===== src/rtl/qos_pkg.sv =====
// ---------------------------------------------------------------------------
// qos_pkg
// Shared parameter file for the QoS datapath. The translater, the virtual
// channel FIFOs and the arbiter all take their default sizes from here so
// that entry widths, depths and flag thresholds stay in agreement.
//
// Contents:
//   QOS_DATA_WIDTH - width of one translated entry
//   QOS_ADDR_WIDTH - log2 of the FIFO depth
//   QOS_AF_THRESH  - occupancy at or above which almost_full asserts
//   QOS_AE_THRESH  - occupancy at or below which almost_empty asserts
//   qos_depth()    - number of entries for a given address width
// ---------------------------------------------------------------------------
package qos_pkg;

   localparam int QOS_DATA_WIDTH = 6;
   localparam int QOS_ADDR_WIDTH = 2;
   localparam int QOS_AF_THRESH  = 3;
   localparam int QOS_AE_THRESH  = 1;

   // Depth of a FIFO addressed by addr_width pointer bits.
   function automatic int qos_depth(input int addr_width);
      return 1 << addr_width;
   endfunction

endpackage


===== src/rtl/fifo_mem.sv =====
// ---------------------------------------------------------------------------
// fifo_mem
// Storage array for vc_fifo: one write port and one registered read port.
// The array itself carries no reset; only the read register is cleared so
// the FIFO output starts at a known value.
//
// Ports:
//   clk     in   clock, rising edge
//   reset_L in   asynchronous active-low reset (read register only)
//   we      in   write enable
//   waddr   in   write address  [ADDR_WIDTH-1:0]
//   wdata   in   write data     [DATA_WIDTH-1:0]
//   re      in   read enable; rdata loads mem[raddr] on the next edge
//   raddr   in   read address   [ADDR_WIDTH-1:0]
//   rdata   out  registered read data, holds when re=0
// ---------------------------------------------------------------------------
module fifo_mem
   import qos_pkg::*;
#(
   parameter int DATA_WIDTH = QOS_DATA_WIDTH,
   parameter int ADDR_WIDTH = QOS_ADDR_WIDTH
) (
   input  logic                  clk,
   input  logic                  reset_L,
   input  logic                  we,
   input  logic [ADDR_WIDTH-1:0] waddr,
   input  logic [DATA_WIDTH-1:0] wdata,
   input  logic                  re,
   input  logic [ADDR_WIDTH-1:0] raddr,
   output logic [DATA_WIDTH-1:0] rdata
);

   localparam int DEPTH = qos_depth(ADDR_WIDTH);

   logic [DATA_WIDTH-1:0] mem [DEPTH];

   // Write port. No reset on the array: stale contents are never visible
   // because the control logic only reads slots it has written.
   always_ff @(posedge clk) begin
      if (we) begin
         mem[waddr] <= wdata;
      end
   end

   // Registered read port. A read and a write to the same slot in one cycle
   // returns the old contents, which is what a simultaneous push/pop on a
   // full FIFO needs.
   always_ff @(posedge clk or negedge reset_L) begin
      if (!reset_L) begin
         rdata <= '0;
      end else if (re) begin
         rdata <= mem[raddr];
      end
   end

endmodule


===== src/rtl/vc_fifo.sv =====
// ---------------------------------------------------------------------------
// vc_fifo
// Virtual-channel FIFO sitting behind the translater stage. Holds up to
// 2**ADDR_WIDTH entries, returns the head entry one cycle after an accepted
// pop, and exposes occupancy and threshold flags for the arbiter.
//
// Optional feature: define VC_FIFO_ERROR_EN to build the sticky
// overflow/underflow flag. Without it, error is tied low.
//
// Ports:
//   clk          in   clock, rising edge
//   reset_L      in   asynchronous active-low reset
//   push         in   write request for data_in
//   data_in      in   entry to store             [DATA_WIDTH-1:0]
//   pop          in   read request
//   data_out     out  registered head entry      [DATA_WIDTH-1:0]
//   valid_out    out  data_out valid this cycle
//   full         out  occupancy == depth
//   empty        out  occupancy == 0
//   almost_full  out  occupancy >= AF_THRESH
//   almost_empty out  occupancy <= AE_THRESH
//   fifo_count   out  current occupancy          [ADDR_WIDTH:0]
//   error        out  sticky overflow/underflow flag
// ---------------------------------------------------------------------------
module vc_fifo
   import qos_pkg::*;
#(
   parameter int DATA_WIDTH = QOS_DATA_WIDTH,
   parameter int ADDR_WIDTH = QOS_ADDR_WIDTH,
   parameter int AF_THRESH  = QOS_AF_THRESH,
   parameter int AE_THRESH  = QOS_AE_THRESH
) (
   input  logic                  clk,
   input  logic                  reset_L,
   input  logic                  push,
   input  logic [DATA_WIDTH-1:0] data_in,
   input  logic                  pop,
   output logic [DATA_WIDTH-1:0] data_out,
   output logic                  valid_out,
   output logic                  full,
   output logic                  empty,
   output logic                  almost_full,
   output logic                  almost_empty,
   output logic [ADDR_WIDTH:0]   fifo_count,
   output logic                  error
);

   localparam logic [ADDR_WIDTH:0] DEPTH_LVL = (ADDR_WIDTH+1)'(qos_depth(ADDR_WIDTH));
   localparam logic [ADDR_WIDTH:0] AF_LVL    = (ADDR_WIDTH+1)'(AF_THRESH);
   localparam logic [ADDR_WIDTH:0] AE_LVL    = (ADDR_WIDTH+1)'(AE_THRESH);

   logic [ADDR_WIDTH-1:0] wr_ptr;
   logic [ADDR_WIDTH-1:0] rd_ptr;
   logic [ADDR_WIDTH:0]   count;
   logic                  do_push;
   logic                  do_pop;

   // Accept decisions. A pop needs something stored; a push needs a free
   // slot, or a slot being freed by a pop in the same cycle. A pop on an
   // empty FIFO is ignored even when a push arrives alongside it, so the
   // freshly pushed entry is never read in the cycle it is written.
   always_comb begin
      do_pop  = pop && !empty;
      do_push = push && (!full || do_pop);
   end

   // Pointer and occupancy registers. Pointers wrap naturally at depth
   // because they are exactly ADDR_WIDTH bits wide.
   always_ff @(posedge clk or negedge reset_L) begin
      if (!reset_L) begin
         wr_ptr <= '0;
         rd_ptr <= '0;
         count  <= '0;
      end else begin
         if (do_push) begin
            wr_ptr <= wr_ptr + ADDR_WIDTH'(1);
         end
         if (do_pop) begin
            rd_ptr <= rd_ptr + ADDR_WIDTH'(1);
         end
         if (do_push && !do_pop) begin
            count <= count + (ADDR_WIDTH+1)'(1);
         end else if (do_pop && !do_push) begin
            count <= count - (ADDR_WIDTH+1)'(1);
         end
      end
   end

   // valid_out follows an accepted pop by exactly one cycle, lining up with
   // the registered read data.
   always_ff @(posedge clk or negedge reset_L) begin
      if (!reset_L) begin
         valid_out <= 1'b0;
      end else begin
         valid_out <= do_pop;
      end
   end

   // Flags come straight from the registered count so they change in the
   // same cycle as fifo_count.
   always_comb begin
      fifo_count   = count;
      full         = (count == DEPTH_LVL);
      empty        = (count == '0);
      almost_full  = (count >= AF_LVL);
      almost_empty = (count <= AE_LVL);
   end

`ifdef VC_FIFO_ERROR_EN
   logic error_q;

   // Sticky error: overflow is a push into a full FIFO with no pop to make
   // room; underflow is any pop while empty, with or without a push.
   always_ff @(posedge clk or negedge reset_L) begin
      if (!reset_L) begin
         error_q <= 1'b0;
      end else if ((push && full && !pop) || (pop && empty)) begin
         error_q <= 1'b1;
      end
   end

   assign error = error_q;
`else
   assign error = 1'b0;
`endif

   fifo_mem #(
      .DATA_WIDTH (DATA_WIDTH),
      .ADDR_WIDTH (ADDR_WIDTH)
   ) u_mem (
      .clk     (clk),
      .reset_L (reset_L),
      .we      (do_push),
      .waddr   (wr_ptr),
      .wdata   (data_in),
      .re      (do_pop),
      .raddr   (rd_ptr),
      .rdata   (data_out)
   );

endmodule


===== config.mk =====
export PLATFORM = asap7
export DESIGN_NAME = vc_fifo
export DESIGN_NICKNAME = d
export VERILOG_FILES = /design/src/rtl/qos_pkg.sv /design/src/rtl/fifo_mem.sv /design/src/rtl/vc_fifo.sv
export SDC_FILE = /design/constraint.sdc
export NUM_CORES = 1
export LEC_CHECK = 0
export ABC_AREA = 1
export ABC_CLOCK_PERIOD_IN_PS = 160
export BUFFER_PORTS_ARGS = -buffer_cell BUFx4_ASAP7_75t_R
export CAP_MARGIN = 25
export CELL_PAD_IN_SITES_DETAIL_PLACEMENT = 1
export CELL_PAD_IN_SITES_GLOBAL_PLACEMENT = 2
export CORE_UTILIZATION = 35
export CORNER = BC
export DETAILED_ROUTE_END_ITERATION = 12
export HOLD_SLACK_MARGIN = 12.0
export PLACE_DENSITY_LB_ADDON = 0.08
export REMOVE_ABC_BUFFERS = 1
export SYNTH_ARGS = -nofsm -noshare
export SYNTH_HDL_FRONTEND = slang
export SYNTH_SLANG_ARGS = --single-unit

===== constraint.sdc =====
# times in ps, capacitances in fF
create_clock -name clk -period 160 [get_ports clk]
set_input_delay 32 -clock clk [delete_from_list [all_inputs] [get_ports clk]]
set_output_delay 32 -clock clk [all_outputs]
set_load 5 [all_outputs]

After elaboration in Yosys (flattened, before gate mapping)
Memories as Yosys holds them, arrays and structs flattened. A register that Yosys moved wholly into a read port is not among the register bits. Index checks and enable logic that the tools add are counted.

Flip-flop bits (word level): 8. Bits in writable memories: 24. Input port bits: 10. Output and inout port bits: 15. Memories: 1.

Add/sub/neg operators: 4. Order comparisons: 2. Eq/ne operators: 1. Multiplexer cells: 4. Reductions and logical operators: 12.

Memories: u_mem.mem (depth 4, width 6, read ports 1, clocked after Yosys merged registers in 1, write ports 1, line fifo_mem.sv:35) `logic [DATA_WIDTH-1:0] mem [DEPTH];`.

Operators by type and width (count): two-way mux 3 bit (2); logical NOT 1 bit (5); adder 2 x 1 -> 2 bit (second input constant) (2); logical AND 1 bit (4); adder 3 x 1 -> 3 bit (second input constant) (1); equality test 3 bit (second input constant) (1); greater-or-equal comparator 3 x 2 -> 1 bit (second input constant) (1); <= comparator 3 x 1 -> 1 bit (second input constant) (1); logical NOT 3 bit (1); subtractor 3 x 1 -> 3 bit (second input constant) (1); two-way mux 1 bit (2); nonzero test 2 bit (1); logical OR 1 bit (1).

Logic depth before layout (Yosys ltp)
Gate-level depths: netlist (run 1).

Word-level depth: 9. Gate-level depth with buffers: 8.

Modules after synthesis
A second synthesis (run 1) with hierarchy kept.

Cell total of the unflattened synthesis: 207. Area total of the unflattened synthesis: 30.341 µm².

By module, submodules not included: fifo_mem (instances 1, cells each 150, area an instance 22.132 µm²); vc_fifo (instances 1, cells each 57, area an instance 8.209 µm²).

Worst setup path before layout (run 1)
Ideal clock, no wire load.

Path kind: register -> register. Start point: reg count[2] (netlist: fifo_count[2]). End point: reg count[1] (netlist: fifo_count[1]). Library setup time: 15.0 ps. Arrival: 169.9 ps. Required time: 145.0 ps. Path slack: -24.8 ps. Cell stages (with the launch flop): 8. Buffers on the path: 1. Cell sequence: DFFASRHQNx1 > INVx2 > OAI21x1 > BUFx3 > NOR2x1 > INVx1 > NAND3x1 > NAND2x1.

Cells in the longest elaborated chain, start to end: 8.

Ends and longest elaborated chain: from (decl) (line vc_fifo.sv:54) `logic [ADDR_WIDTH:0] count;`; from (signal assigned) (line vc_fifo.sv:82) `count <= count + (ADDR_WIDTH+1)'(1);`; from (signal assigned) (line vc_fifo.sv:84) `count <= count - (ADDR_WIDTH+1)'(1);`; logical NOT 3 bit (line vc_fifo.sv:104) `empty = (count == '0);`; logical NOT 1 bit (line vc_fifo.sv:63) `do_pop = pop && !empty;`; logical AND 1 bit (line vc_fifo.sv:63); logical OR 1 bit (line vc_fifo.sv:64) `do_push = push && (!full || do_pop);`; logical AND 1 bit (line vc_fifo.sv:64); logical NOT 1 bit (line vc_fifo.sv:83) `end else if (do_pop && !do_push) begin`; logical AND 1 bit (line vc_fifo.sv:83); nonzero test 2 bit (no line).

Parallel ways exist; a longest one is shown, timed or not. A chain may end at the register's enable or synchronous reset.

Worst setup path after layout (run 1)
Start point: reg count[1] (netlist: fifo_count[1]). End point: out almost_full.

Cells in the longest elaborated chain, start to end: 1.

Ends and longest elaborated chain: greater-or-equal comparator 3 x 2 -> 1 bit (line vc_fifo.sv:105) `almost_full = (count >= AF_LVL);`; to (decl) (line vc_fifo.sv:42) `output logic almost_full,`.

No other way between the ends.

==> results of run 1 <==
[layout by cell type (no fill, tap or decap), types with 14 or more instances in the layout]
cell,n
BUFx3,27
DFFASRHQNx1,14
DFFHQNx1,24
NOR2x2,14
INVx1,25
AO21x1,22
BUFx6f,18
TIEHIx1,14
BUFx4,16
OAI21x1,20
OA21x2,15
[worst max-delay path, delay by kind of cell, from the launching register on]
kind            cells  cell delay, ps
compound gates      1              17
flops               1              52
buf+inv             3              45
[sequential cells by signal, indices dropped and copies added (netlist names)]
signal,count
wr_ptr,2
fifo_count,3
rd_ptr,2
valid_out,1
u_mem.rdata,6
u_mem.mem,24
[where the power goes]
group          switching (mW)  total [mW]  internal, mW
registers               0.110       0.770         0.660
logic                   0.837        1.63         0.796
clock network           0.114       0.187        0.0730
total                    1.06        2.59          1.53
[per-stage QoR]
| stage | TNS [ps] | instances |
|---|---|---|
| after floorplan | -2015 | 222 |
| after global placement | -37.01 | 334 |
| after detailed placement | -38.29 | 334 |
| after CTS | -406.4 | 355 |
| after global routing | -796.9 | 363 |
| final | -497.2 | 363 |
[final timing paths]
path                                 from         endpoint  slack [ps]  cells past startpoint
setup / recovery            fifo_count[1]      almost_full         -26                      4
hold / removal                 data_in[5]  u_mem.mem[1][5]          17                      3
setup reg to reg            fifo_count[0]   u_mem.rdata[2]         -20                      8
hold reg to reg            u_mem.rdata[1]   u_mem.rdata[1]          38                      1
max in group asynchronous         reset_L   u_mem.rdata[4]         120                      3
min in group asynchronous         reset_L        wr_ptr[1]          21                      3
[final cells by class]
type / count / area (um^2)
fill: 533 / 41.44
multi-input combinational: 141 / 16.43
inverter: 30 / 1.414
sequential: 38 / 12.31
timing repair buffer: 65 / 6.998
clock buffer: 8 / 0.6269
tap: 66 / 1.925
tie: 15 / 0.6561
[cell families after synthesis]
| family | after synthesis |
|---|---|
| flops | 38 |
| xor+xnor | 5 |
| other cells | 2 |
| buf+inv | 40 |
| compound gates | 67 |
| simple gates | 67 |
[layer usage]
layer | vias up | GRT usage | routed length [um]
M7 | - | 0 | 0
M6 | 0 | 0 | 0
M5 | 0 | 0.01441 | 12
M4 | 15 | 0.01872 | 35
M3 | 63 | 0.1274 | 311
M2 | 1174 | 0.1501 | 280
M1 | 843 | - | -
[what timing repair did]
action,4_1_cts,5_1_grt
hold buffers,2,0
setup buffers,8,7
pin swaps,17,15
endpoints found under the setup margin,18,45
gates cloned,3,1
gates resized for setup,27,15
hold endpoints to repair,14,0
==> results.sh, run 1 <==
export IMPL_start_util=0.3652
export IMPL_core_area_um2=81.79
export IMPL_synth_yosys_warnings=1
export IMPL_dp_hpwl_um=446.8
export IMPL_synth_simple_area_share=0.2440
export IMPL_arrival_ps=154
export IMPL_syn_to_final_growth_pct=35.09
export IMPL_critical_path_startpoint_type="register"
export IMPL_syn_area_per_cell_um2=0.1364
export IMPL_hold_class="in2reg"
export IMPL_yosysUniqueCellTypes=26
export IMPL_finish_utilization=0.4934
export IMPL_place_ws_ps=-6.709
export IMPL_first_pass_iters=4
export IMPL_violations="negative setup slack"
export IMPL_cts_tree="done"
export IMPL_cts_max_level=2
export IMPL_fp_dieW_um=11.24
export IMPL_crit_type="reg2out"
export IMPL_fin_skew_ps=3.563
export IMPL_synth_top_area_share=0.2343
export IMPL_setup_ws_ps=-25.96
export IMPL_clk_pin_slew_worst_paths_ps=23
export IMPL_powerDensity_nw_per_um2=64180
export IMPL_post_route_period_util=1.162
export IMPL_cts_root_buf="BUFx2"
export IMPL_routedWlPerCell_um=1.763
export IMPL_cap_violations=0
export IMPL_ios=25
export IMPL_ys_ff_latch=38
export IMPL_worstMarginPinSlew_ps=59.53
export IMPL_vias=2095
export IMPL_yosysMostFrequentCell="INVx1"
export IMPL_ys_flop_type="DFFHQNx1"
export IMPL_avgViaCountPerCell=5.771
export IMPL_grt_pass1_wl_um=998
export IMPL_routabilityCongestion=0.5099
export IMPL_drive_gt1_frac=0.4579
export IMPL_finalNetCount=306
export IMPL_totalPowerFinal_mw=2.590
export IMPL_status="finished with violations"
export IMPL_end_kind="output port"
export IMPL_synth_compound_area_frac=0.2347
export IMPL_synthTopCellsByCount="INVx1 (28), DFFHQNx1 (24), AO21x1 (22)"
export IMPL_rsz0062_at_grt="yes"
export IMPL_slowest_stage="DFFASRHQNx1"
export IMPL_cts_sinks=38
export IMPL_grt_pass1_vias=2003
export IMPL_cts_buffers=5
export IMPL_setup_viol=44
export IMPL_clock_latency_ps=38
export IMPL_rows=33
export IMPL_finalHoldViolCount=0
export IMPL_max_stage_delay_ps=52
export IMPL_holdWs_ps=17.29
export IMPL_drt_total_wl_um=640
export IMPL_worst_ir_drop_vdd_uv=11190
export IMPL_fp_dieArea_um2=126.3
export IMPL_drv_slew=0
export IMPL_drtIter0Drc=28
export IMPL_synthCells=219
export IMPL_antenna_cells=0
export IMPL_worstPathCellList="BUFx3 -> INVx3 -> AO21x1 -> BUFx6f"
export IMPL_path_max_fanout=4
export IMPL_final_min_clock_period_ps=186.0
export IMPL_grt_start_max_net_pins=16
export IMPL_cts_buffer_depth=2
export IMPL_synth_xor_area_frac=0.02684
export IMPL_synthesis_area_um2=29.87
export IMPL_synth_comb_area_leader="simple AND/OR/NAND/NOR gates"
export IMPL_fin_area_um2=40.36
export IMPL_required_ps=128
export IMPL_place_area_um2=36.10
export IMPL_leakagePower_nw=23.43
export IMPL_drc=0
export IMPL_async_flop_share=0.3684
export IMPL_synth_largest_area_cell="DFFHQNx1"
export IMPL_port_buffers=23
export IMPL_seq_area_frac_synth=0.4119
export IMPL_synthAdderAreaFrac=0
export IMPL_max_slew_margin_rel=0.8140
export IMPL_max_freq_ghz=5.377
export IMPL_track_usage=0.06377
export IMPL_synthTopCellsByArea="DFFHQNx1 (23%), DFFASRHQNx1 (18%), OAI21x1 (7.8%), AO21x1 (6.4%), NOR2x2 (5.9%)"
export IMPL_dieHeight_um=11.24
export IMPL_overflow=0
export IMPL_postRouteAntennaNets=0
Note: power is estimated with default switching activity, not from simulation.
==> run 2: changes to the inputs <==
--- a/config.mk
+++ b/config.mk
@@ -5,13 +5,12 @@
 export SDC_FILE = /design/constraint.sdc
 export NUM_CORES = 1
 export LEC_CHECK = 0
-export ABC_AREA = 1
-export ABC_CLOCK_PERIOD_IN_PS = 160
+export ABC_CLOCK_PERIOD_IN_PS = 240
 export BUFFER_PORTS_ARGS = -buffer_cell BUFx4_ASAP7_75t_R
 export CAP_MARGIN = 25
 export CELL_PAD_IN_SITES_DETAIL_PLACEMENT = 1
 export CELL_PAD_IN_SITES_GLOBAL_PLACEMENT = 2
-export CORE_UTILIZATION = 35
+export CORE_UTILIZATION = 41
 export CORNER = BC
 export DETAILED_ROUTE_END_ITERATION = 12
 export HOLD_SLACK_MARGIN = 12.0
==> constraint.sdc (replaced) <==
# times in ps, capacitances in fF
create_clock -name clk -period 240 [get_ports clk]
set_input_delay 48 -clock clk [delete_from_list [all_inputs] [get_ports clk]]
set_output_delay 48 -clock clk [all_outputs]
set_load 5 [all_outputs]
==> run 2 against run 1 <==
The run now ends clean. Critical path type unchanged. Cell count decreased by 15%. Combinational power is 55% lower. Worst hold slack improved by 0.74 ps. Sequential power shrank 31%. Die area is 17% lower. Sequential share of layout area rose by 7.2 points. Largest cell class unchanged. First-iteration DRC count up 3.6%. Worst setup slack improved by 41 ps. Critical path depth down 1. Synthesized cell count fell by 5.0%. Non-clock buffer count decreased by 33. Sequential cell count unchanged.
==> results.sh, run 2 <==
export IMPL_status="completed"
export IMPL_overflow=0
export IMPL_dp_hpwl_um=411.6
export IMPL_worst_ir_drop_vdd_uv=6259
export IMPL_largest_register_ffs=24
export IMPL_crit_type="reg2out"
export IMPL_critPathTopFamily="flip-flops"
export IMPL_synthesis_area_um2=27.91
export IMPL_switching_share=0.3810
export IMPL_synthTopCellsByArea="DFFHQNx1 (25%), DFFASRHQNx1 (19%), INVx1 (5.5%), OA21x2 (5.1%), OA211x2 (5.0%)"
export IMPL_max_slew_margin_rel=0.7706
export IMPL_hold_class="in2async"
export IMPL_layout_commonest_cell="INVx1"
export IMPL_max_freq_ghz=4.448
export IMPL_powerDensity_nw_per_um2=42730
export IMPL_grt_start_max_net_pins=21
export IMPL_synth_largest_area_cell="DFFHQNx1"
export IMPL_async_flop_share=0.3684
export IMPL_postRouteAntennaNets=0
export IMPL_finalNetCount=257
export IMPL_fin_setup_tns_ps=0
export IMPL_final_min_clock_period_ps=224.8
export IMPL_clock_latency_ps=40
export IMPL_syn_to_final_growth_pct=16.93
export IMPL_cts_buffer_depth=2
export IMPL_arrival_ps=177
export IMPL_track_usage=0.06854
export IMPL_regToRegSetupSlack_ps=56
export IMPL_routabilityCongestion=0.5332
export IMPL_avgViaCountPerCell=6.198
export IMPL_finish_utilization=0.4908
export IMPL_drtIter0Drc=29
export IMPL_core_area_um2=66.48
export IMPL_ys_flop_type="DFFHQNx1"
export IMPL_start_util=0.4197
export IMPL_vias=1909
export IMPL_drive_gt1_frac=0.3871
export IMPL_drv_slew=0
export IMPL_cp_num_buf_inv=2
export IMPL_place_inst=295
export IMPL_ios=25
export IMPL_grt_pass1_wl_um=879
export IMPL_r2r_end="u_mem.mem[3][2]"
export IMPL_rsz0062_at_grt="no"
export IMPL_synthCells=208
export IMPL_setup_viol=0
export IMPL_largest_register="u_mem.mem"
export IMPL_cts_sinks=38
export IMPL_slowest_stage="DFFASRHQNx1"
export IMPL_rows=30
export IMPL_grt_pass1_vias=1859
export IMPL_cts_resized_gates=0
export IMPL_leakagePower_nw=18.07
export IMPL_yosysMostFrequentCell="INVx1"
export IMPL_fillers=468
export IMPL_drc=0
export IMPL_syn_area_per_cell_um2=0.1342
export IMPL_first_pass_iters=2
export IMPL_fin_cells=308
export IMPL_synthTopCellsByCount="INVx1 (35), DFFHQNx1 (24), DFFASRHQNx1 (14), NAND2x1 (14), OA21x2 (14)"
export IMPL_synth_top_area_share=0.2508
export IMPL_r2r_cells=4
export IMPL_drt_total_wl_um=555
export IMPL_critical_path_startpoint_type="register"
export IMPL_cts_buffers=5
export IMPL_fin_skew_ps=3.648
export IMPL_cts_root_buf="BUFx2"
export IMPL_fp_dieW_um=10.25
export IMPL_p_switching_uw=531.3
export IMPL_cts_max_level=2
export IMPL_port_buffers=23
export IMPL_antenna_cells=0
export IMPL_max_stage_delay_ps=67
export IMPL_fp_dieArea_um2=105.1
export IMPL_crit_reg2reg_launch="fifo_count[1]"
export IMPL_cap_violations=0
export IMPL_cts_tree="done"
export IMPL_required_ps=192
export IMPL_path_max_fanout=6
export IMPL_end_kind="output port"
export IMPL_dieHeight_um=10.25
export IMPL_clk_pin_slew_worst_paths_ps=26
export IMPL_yosysUniqueCellTypes=34
export IMPL_post_route_period_util=0.9367
export IMPL_p_comb_frac=0.528
export IMPL_seqPwrFrac=0.381
export IMPL_intPower_uw=863.0
export IMPL_worstMarginPinSlew_ps=73.40
export IMPL_finalHoldViolCount=0
export IMPL_ys_ff_latch=38
export IMPL_p_clk_frac=0.091
export IMPL_worstPathCellList="NAND3x1 -> INVx1 -> BUFx4"
export IMPL_seq_area_frac_synth=0.4410
export IMPL_layout_common_cells="INVx1 (35), DFFHQNx1 (24), BUFx4 (23)"
export IMPL_routedWlPerCell_um=1.802
export IMPL_synth_yosys_warnings=1
run 2: cell count changes in the layout (fill, tap and decap cells not counted), moves of 9 or more:
cell	before	now
OA211x2	0	12
OR3x1	0	10
OAI21x1	20	1
BUFx3	27	8
AND4x1	0	9
NOR2x2	14	0
AO21x2	0	11
INVx1	25	35
BUFx6f	18	0
AO21x1	22	8
run 2: layout make-up:
type                            instances  area (um^2)  share of cell area
Multi-Input combinational cell        118        12.51              0.3834
Clock inverter                          2       0.1458            0.004468
Clock buffer                            6       0.4811             0.01475
Tap cell                               60        1.750             0.05362
Inverter                               37        1.662             0.05094
Tie cell                               15       0.6561             0.02011
Timing Repair Buffer                   32        3.120             0.09562
Sequential cell                        38        12.31              0.3771
run 2: how the worst max path moves through the flow:
| stage | start | endpoint | slack [ps] | cells after the start |
|---|---|---|---|---|
| 5_1_grt | fifo_count[0] | empty | 7 | 3 |
| 3_3_place_gp | fifo_count[2] | empty | 55 | 3 |
| 2_1_floorplan | fifo_count[1] | almost_full | 66 | 2 |
| 4_1_cts | fifo_count[2] | empty | 4 | 3 |
| 6_report | fifo_count[0] | empty | 15 | 3 |
| 3_5_place_dp | fifo_count[2] | empty | 51 | 3 |
run 2: logic make-up after synthesis:
logic type | after synthesis | synth area share
other | 2 | 0.003135
buffers and inverters | 50 | 0.1076
DFF | 38 | 0.4410
AOI/OAI and AO/OA | 50 | 0.1991
and+or+nand+nor | 64 | 0.2257
xor gates and xnor gates | 4 | 0.02351
run 2: timing repair:
item / CTS / global route
hold buffers: 1 / 0
endpoints found under the setup margin: 0 / 1
setup buffers: 0 / 4
hold endpoints to repair: 14 / 0
run 2: stage by stage:
stage	instance area (um^2)	hold WS (ps)	setup slack [ps]	total power [mW]
global route	32.63	16.48	7.112	1.442
global placement	31.58	36.76	55.27	1.262
finish	32.63	18.03	15.19	1.394
detailed placement	31.58	36.90	51.28	1.272
CTS	32.28	17.52	4.464	1.394
floorplan	27.13	31.10	66.22	1.107
run 2: power by group through the flow:
stage / clock network, mW / logic [mW] / registers (mW)
after CTS: 0.130 / 0.728 / 0.537
after global routing: 0.135 / 0.767 / 0.540
after global placement: 0 / 0.718 / 0.544
final: 0.127 / 0.736 / 0.532
after detailed placement: 0 / 0.725 / 0.547
after floorplan: 0 / 0.533 / 0.574
run 2: metal layers:
metal | wire length [um] | global-route usage
M2 | 231 | 0.1529
M3 | 276 | 0.1404
M7 | 0 | 0
M5 | 15 | 0.02030
M6 | 0 | 0
M4 | 32 | 0.01911
==> run 3: changes to the inputs <==
--- a/config.mk
+++ b/config.mk
@@ -5,12 +5,12 @@
 export SDC_FILE = /design/constraint.sdc
 export NUM_CORES = 1
 export LEC_CHECK = 0
-export ABC_CLOCK_PERIOD_IN_PS = 240
+export ABC_CLOCK_PERIOD_IN_PS = 220
 export BUFFER_PORTS_ARGS = -buffer_cell BUFx4_ASAP7_75t_R
 export CAP_MARGIN = 25
 export CELL_PAD_IN_SITES_DETAIL_PLACEMENT = 1
 export CELL_PAD_IN_SITES_GLOBAL_PLACEMENT = 2
-export CORE_UTILIZATION = 41
+export CORE_UTILIZATION = 38
 export CORNER = BC
 export DETAILED_ROUTE_END_ITERATION = 12
 export HOLD_SLACK_MARGIN = 12.0
==> constraint.sdc (replaced) <==
# times in ps, capacitances in fF
create_clock -name clk -period 220 [get_ports clk]
set_input_delay 44 -clock clk [delete_from_list [all_inputs] [get_ports clk]]
set_output_delay 44 -clock clk [all_outputs]
set_load 5 [all_outputs]
==> run 3 against run 2 <==
Global-route usage decreased by 0.60 points. Via count increased by 0.84%. Clock power rose by 13%. Sequential share of layout area fell by 0.50 points. Count of clock-buffer cells in the layout increased by 1.
==> results.sh, run 3 (synthesis gave the netlist of run 2 again) <==
export IMPL_worst_ir_drop_vdd_uv=6522
export IMPL_required_ps=176
export IMPL_leakagePower_nw=18.41
export IMPL_cap_violations=0
export IMPL_powerDensity_nw_per_um2=46830
export IMPL_cts_sinks=38
export IMPL_drt_total_wl_um=542
export IMPL_final_min_clock_period_ps=208.1
export IMPL_drv_slew=0
export IMPL_crit_start="fifo_count[0]"
export IMPL_fp_dieW_um=10.57
export IMPL_rows=31
export IMPL_end_kind="output port"
export IMPL_rsz0062_at_grt="no"
export IMPL_hold_class="in2async"
export IMPL_drive_gt1_frac=0.3920
export IMPL_track_usage=0.06253
export IMPL_seq_area_um2=12.31
export IMPL_finalHoldViolCount=0
export IMPL_syn_to_final_growth_pct=18.50
export IMPL_crit_reg2reg_launch="fifo_count[1]"
export IMPL_worstPathCellList="BUFx6f -> NAND3x1 -> INVx1 -> BUFx4"
export IMPL_grt_pass1_vias=1836
export IMPL_dieHeight_um=10.57
export IMPL_finalNetCount=259
export IMPL_clock_latency_ps=40
export IMPL_postRouteAntennaNets=0
export IMPL_drtIter0Drc=52
export IMPL_routabilityCongestion=0.5221
export IMPL_holdWs_ps=14.27
export IMPL_worstMarginPinSlew_ps=53.95
export IMPL_drc=0
export IMPL_grt_start_max_net_pins=21
export IMPL_status="completed"
export IMPL_layout_commonest_cell="INVx1"
export IMPL_overflow=0
export IMPL_fin_skew_ps=3.692
export IMPL_fp_dieArea_um2=111.7
export IMPL_grt_pass1_wl_um=878
export IMPL_max_slew_margin_rel=0.8314
export IMPL_core_area_um2=71.41
export IMPL_avgViaCountPerCell=6.170
export IMPL_path_max_fanout=5
export IMPL_port_buffers=23
export IMPL_cts_buffers=5
export IMPL_cts_resized_gates=0
export IMPL_slowest_stage="DFFASRHQNx1"
export IMPL_cts_tree="done"
export IMPL_largest_register_ffs=24
export IMPL_clk_pin_slew_worst_paths_ps=27
export IMPL_fin_setup_tns_ps=0
export IMPL_post_route_period_util=0.9459
export IMPL_fillers=482
export IMPL_cts_max_level=2
export IMPL_max_freq_ghz=4.806
export IMPL_layout_common_cells="INVx1 (35), BUFx4 (24), DFFHQNx1 (24)"
export IMPL_ios=25
export IMPL_vias=1925
export IMPL_routedWlPerCell_um=1.737
export IMPL_antenna_cells=0
export IMPL_cts_buffer_depth=2
export IMPL_dp_hpwl_um=401.2
export IMPL_first_pass_iters=2
export IMPL_arrival_ps=164
export IMPL_setup_viol=0
export IMPL_crit_type="reg2out"
export IMPL_multi_input_area_um2=12.51
export IMPL_largest_register="u_mem.mem"
export IMPL_critical_path_startpoint_type="register"
export IMPL_start_util=0.3908
export IMPL_max_stage_delay_ps=49
export IMPL_cts_root_buf="BUFx2"
run 3: path summary, 6_finish.rpt:
path	endpoint	slack, ps	cells past startpoint
setup / recovery	empty	12	4
setup reg to reg	u_mem.mem[3][2]	38	6
hold / removal	fifo_count[2]	14	2
max in group asynchronous	valid_out	191	2
min in group clk	u_mem.mem[0][1]	24	2
hold reg to reg	u_mem.mem[2][2]	38	1
run 3: routing by layer:
metal	GRT usage	vias up	routed length (um)
M1	-	758	-
M2	0.1358	1077	227
M3	0.1264	71	270
M4	0.02154	19	28
M5	0.02014	0	16
M6	0	0	0
M7	0	-	0
run 3: report_power, final:
| group | leakage [nW] | internal (mW) | total, mW | switching (mW) |
|---|---|---|---|---|
| registers | 5.32 | 0.482 | 0.558 | 0.0760 |
| clock network | 0.429 | 0.0549 | 0.143 | 0.0885 |
| logic | 12.7 | 0.432 | 0.847 | 0.415 |
| total | 18.4 | 0.969 | 1.55 | 0.579 |
run 3: area by class of cell:
cell class | count | area share
Inverter | 37 | 0.05026
Sequential cell | 38 | 0.3721
Clock inverter | 1 | 0.002205
Tap cell | 62 | 0.05467
Tie cell | 15 | 0.01984
Multi-Input combinational cell | 118 | 0.3783
Clock buffer | 7 | 0.01764
Timing Repair Buffer | 34 | 0.1049
run 3: worst max-delay path, delay by kind of cell, from the launching register on:
kind	cells	cell delay, ps
flops	1	49
buf+inv	3	51
simple gates	1	23
run 3: what timing repair did:
action | CTS | global route
cloned | 0 | 0
setup buffers | 4 | 2
hold buffers | 1 | 0
setup endpoints to repair | 1 | 3
hold endpoints to repair | 14 | 0
pin swaps | 0 | 0
run 3: per-stage QoR:
stage               total power, mW  instances  setup WS (ps)  utilization  area (um^2)
finish                        1.549        312          11.91       0.4630        33.07
global route                  1.603        312          5.601       0.4630        33.07
global placement              1.379        297          37.61       0.4430        31.64
detailed placement            1.386        297          35.08       0.4430        31.64
CTS                           1.547        310          1.737       0.4598        32.83
floorplan                     1.208        208          46.97            -        27.13
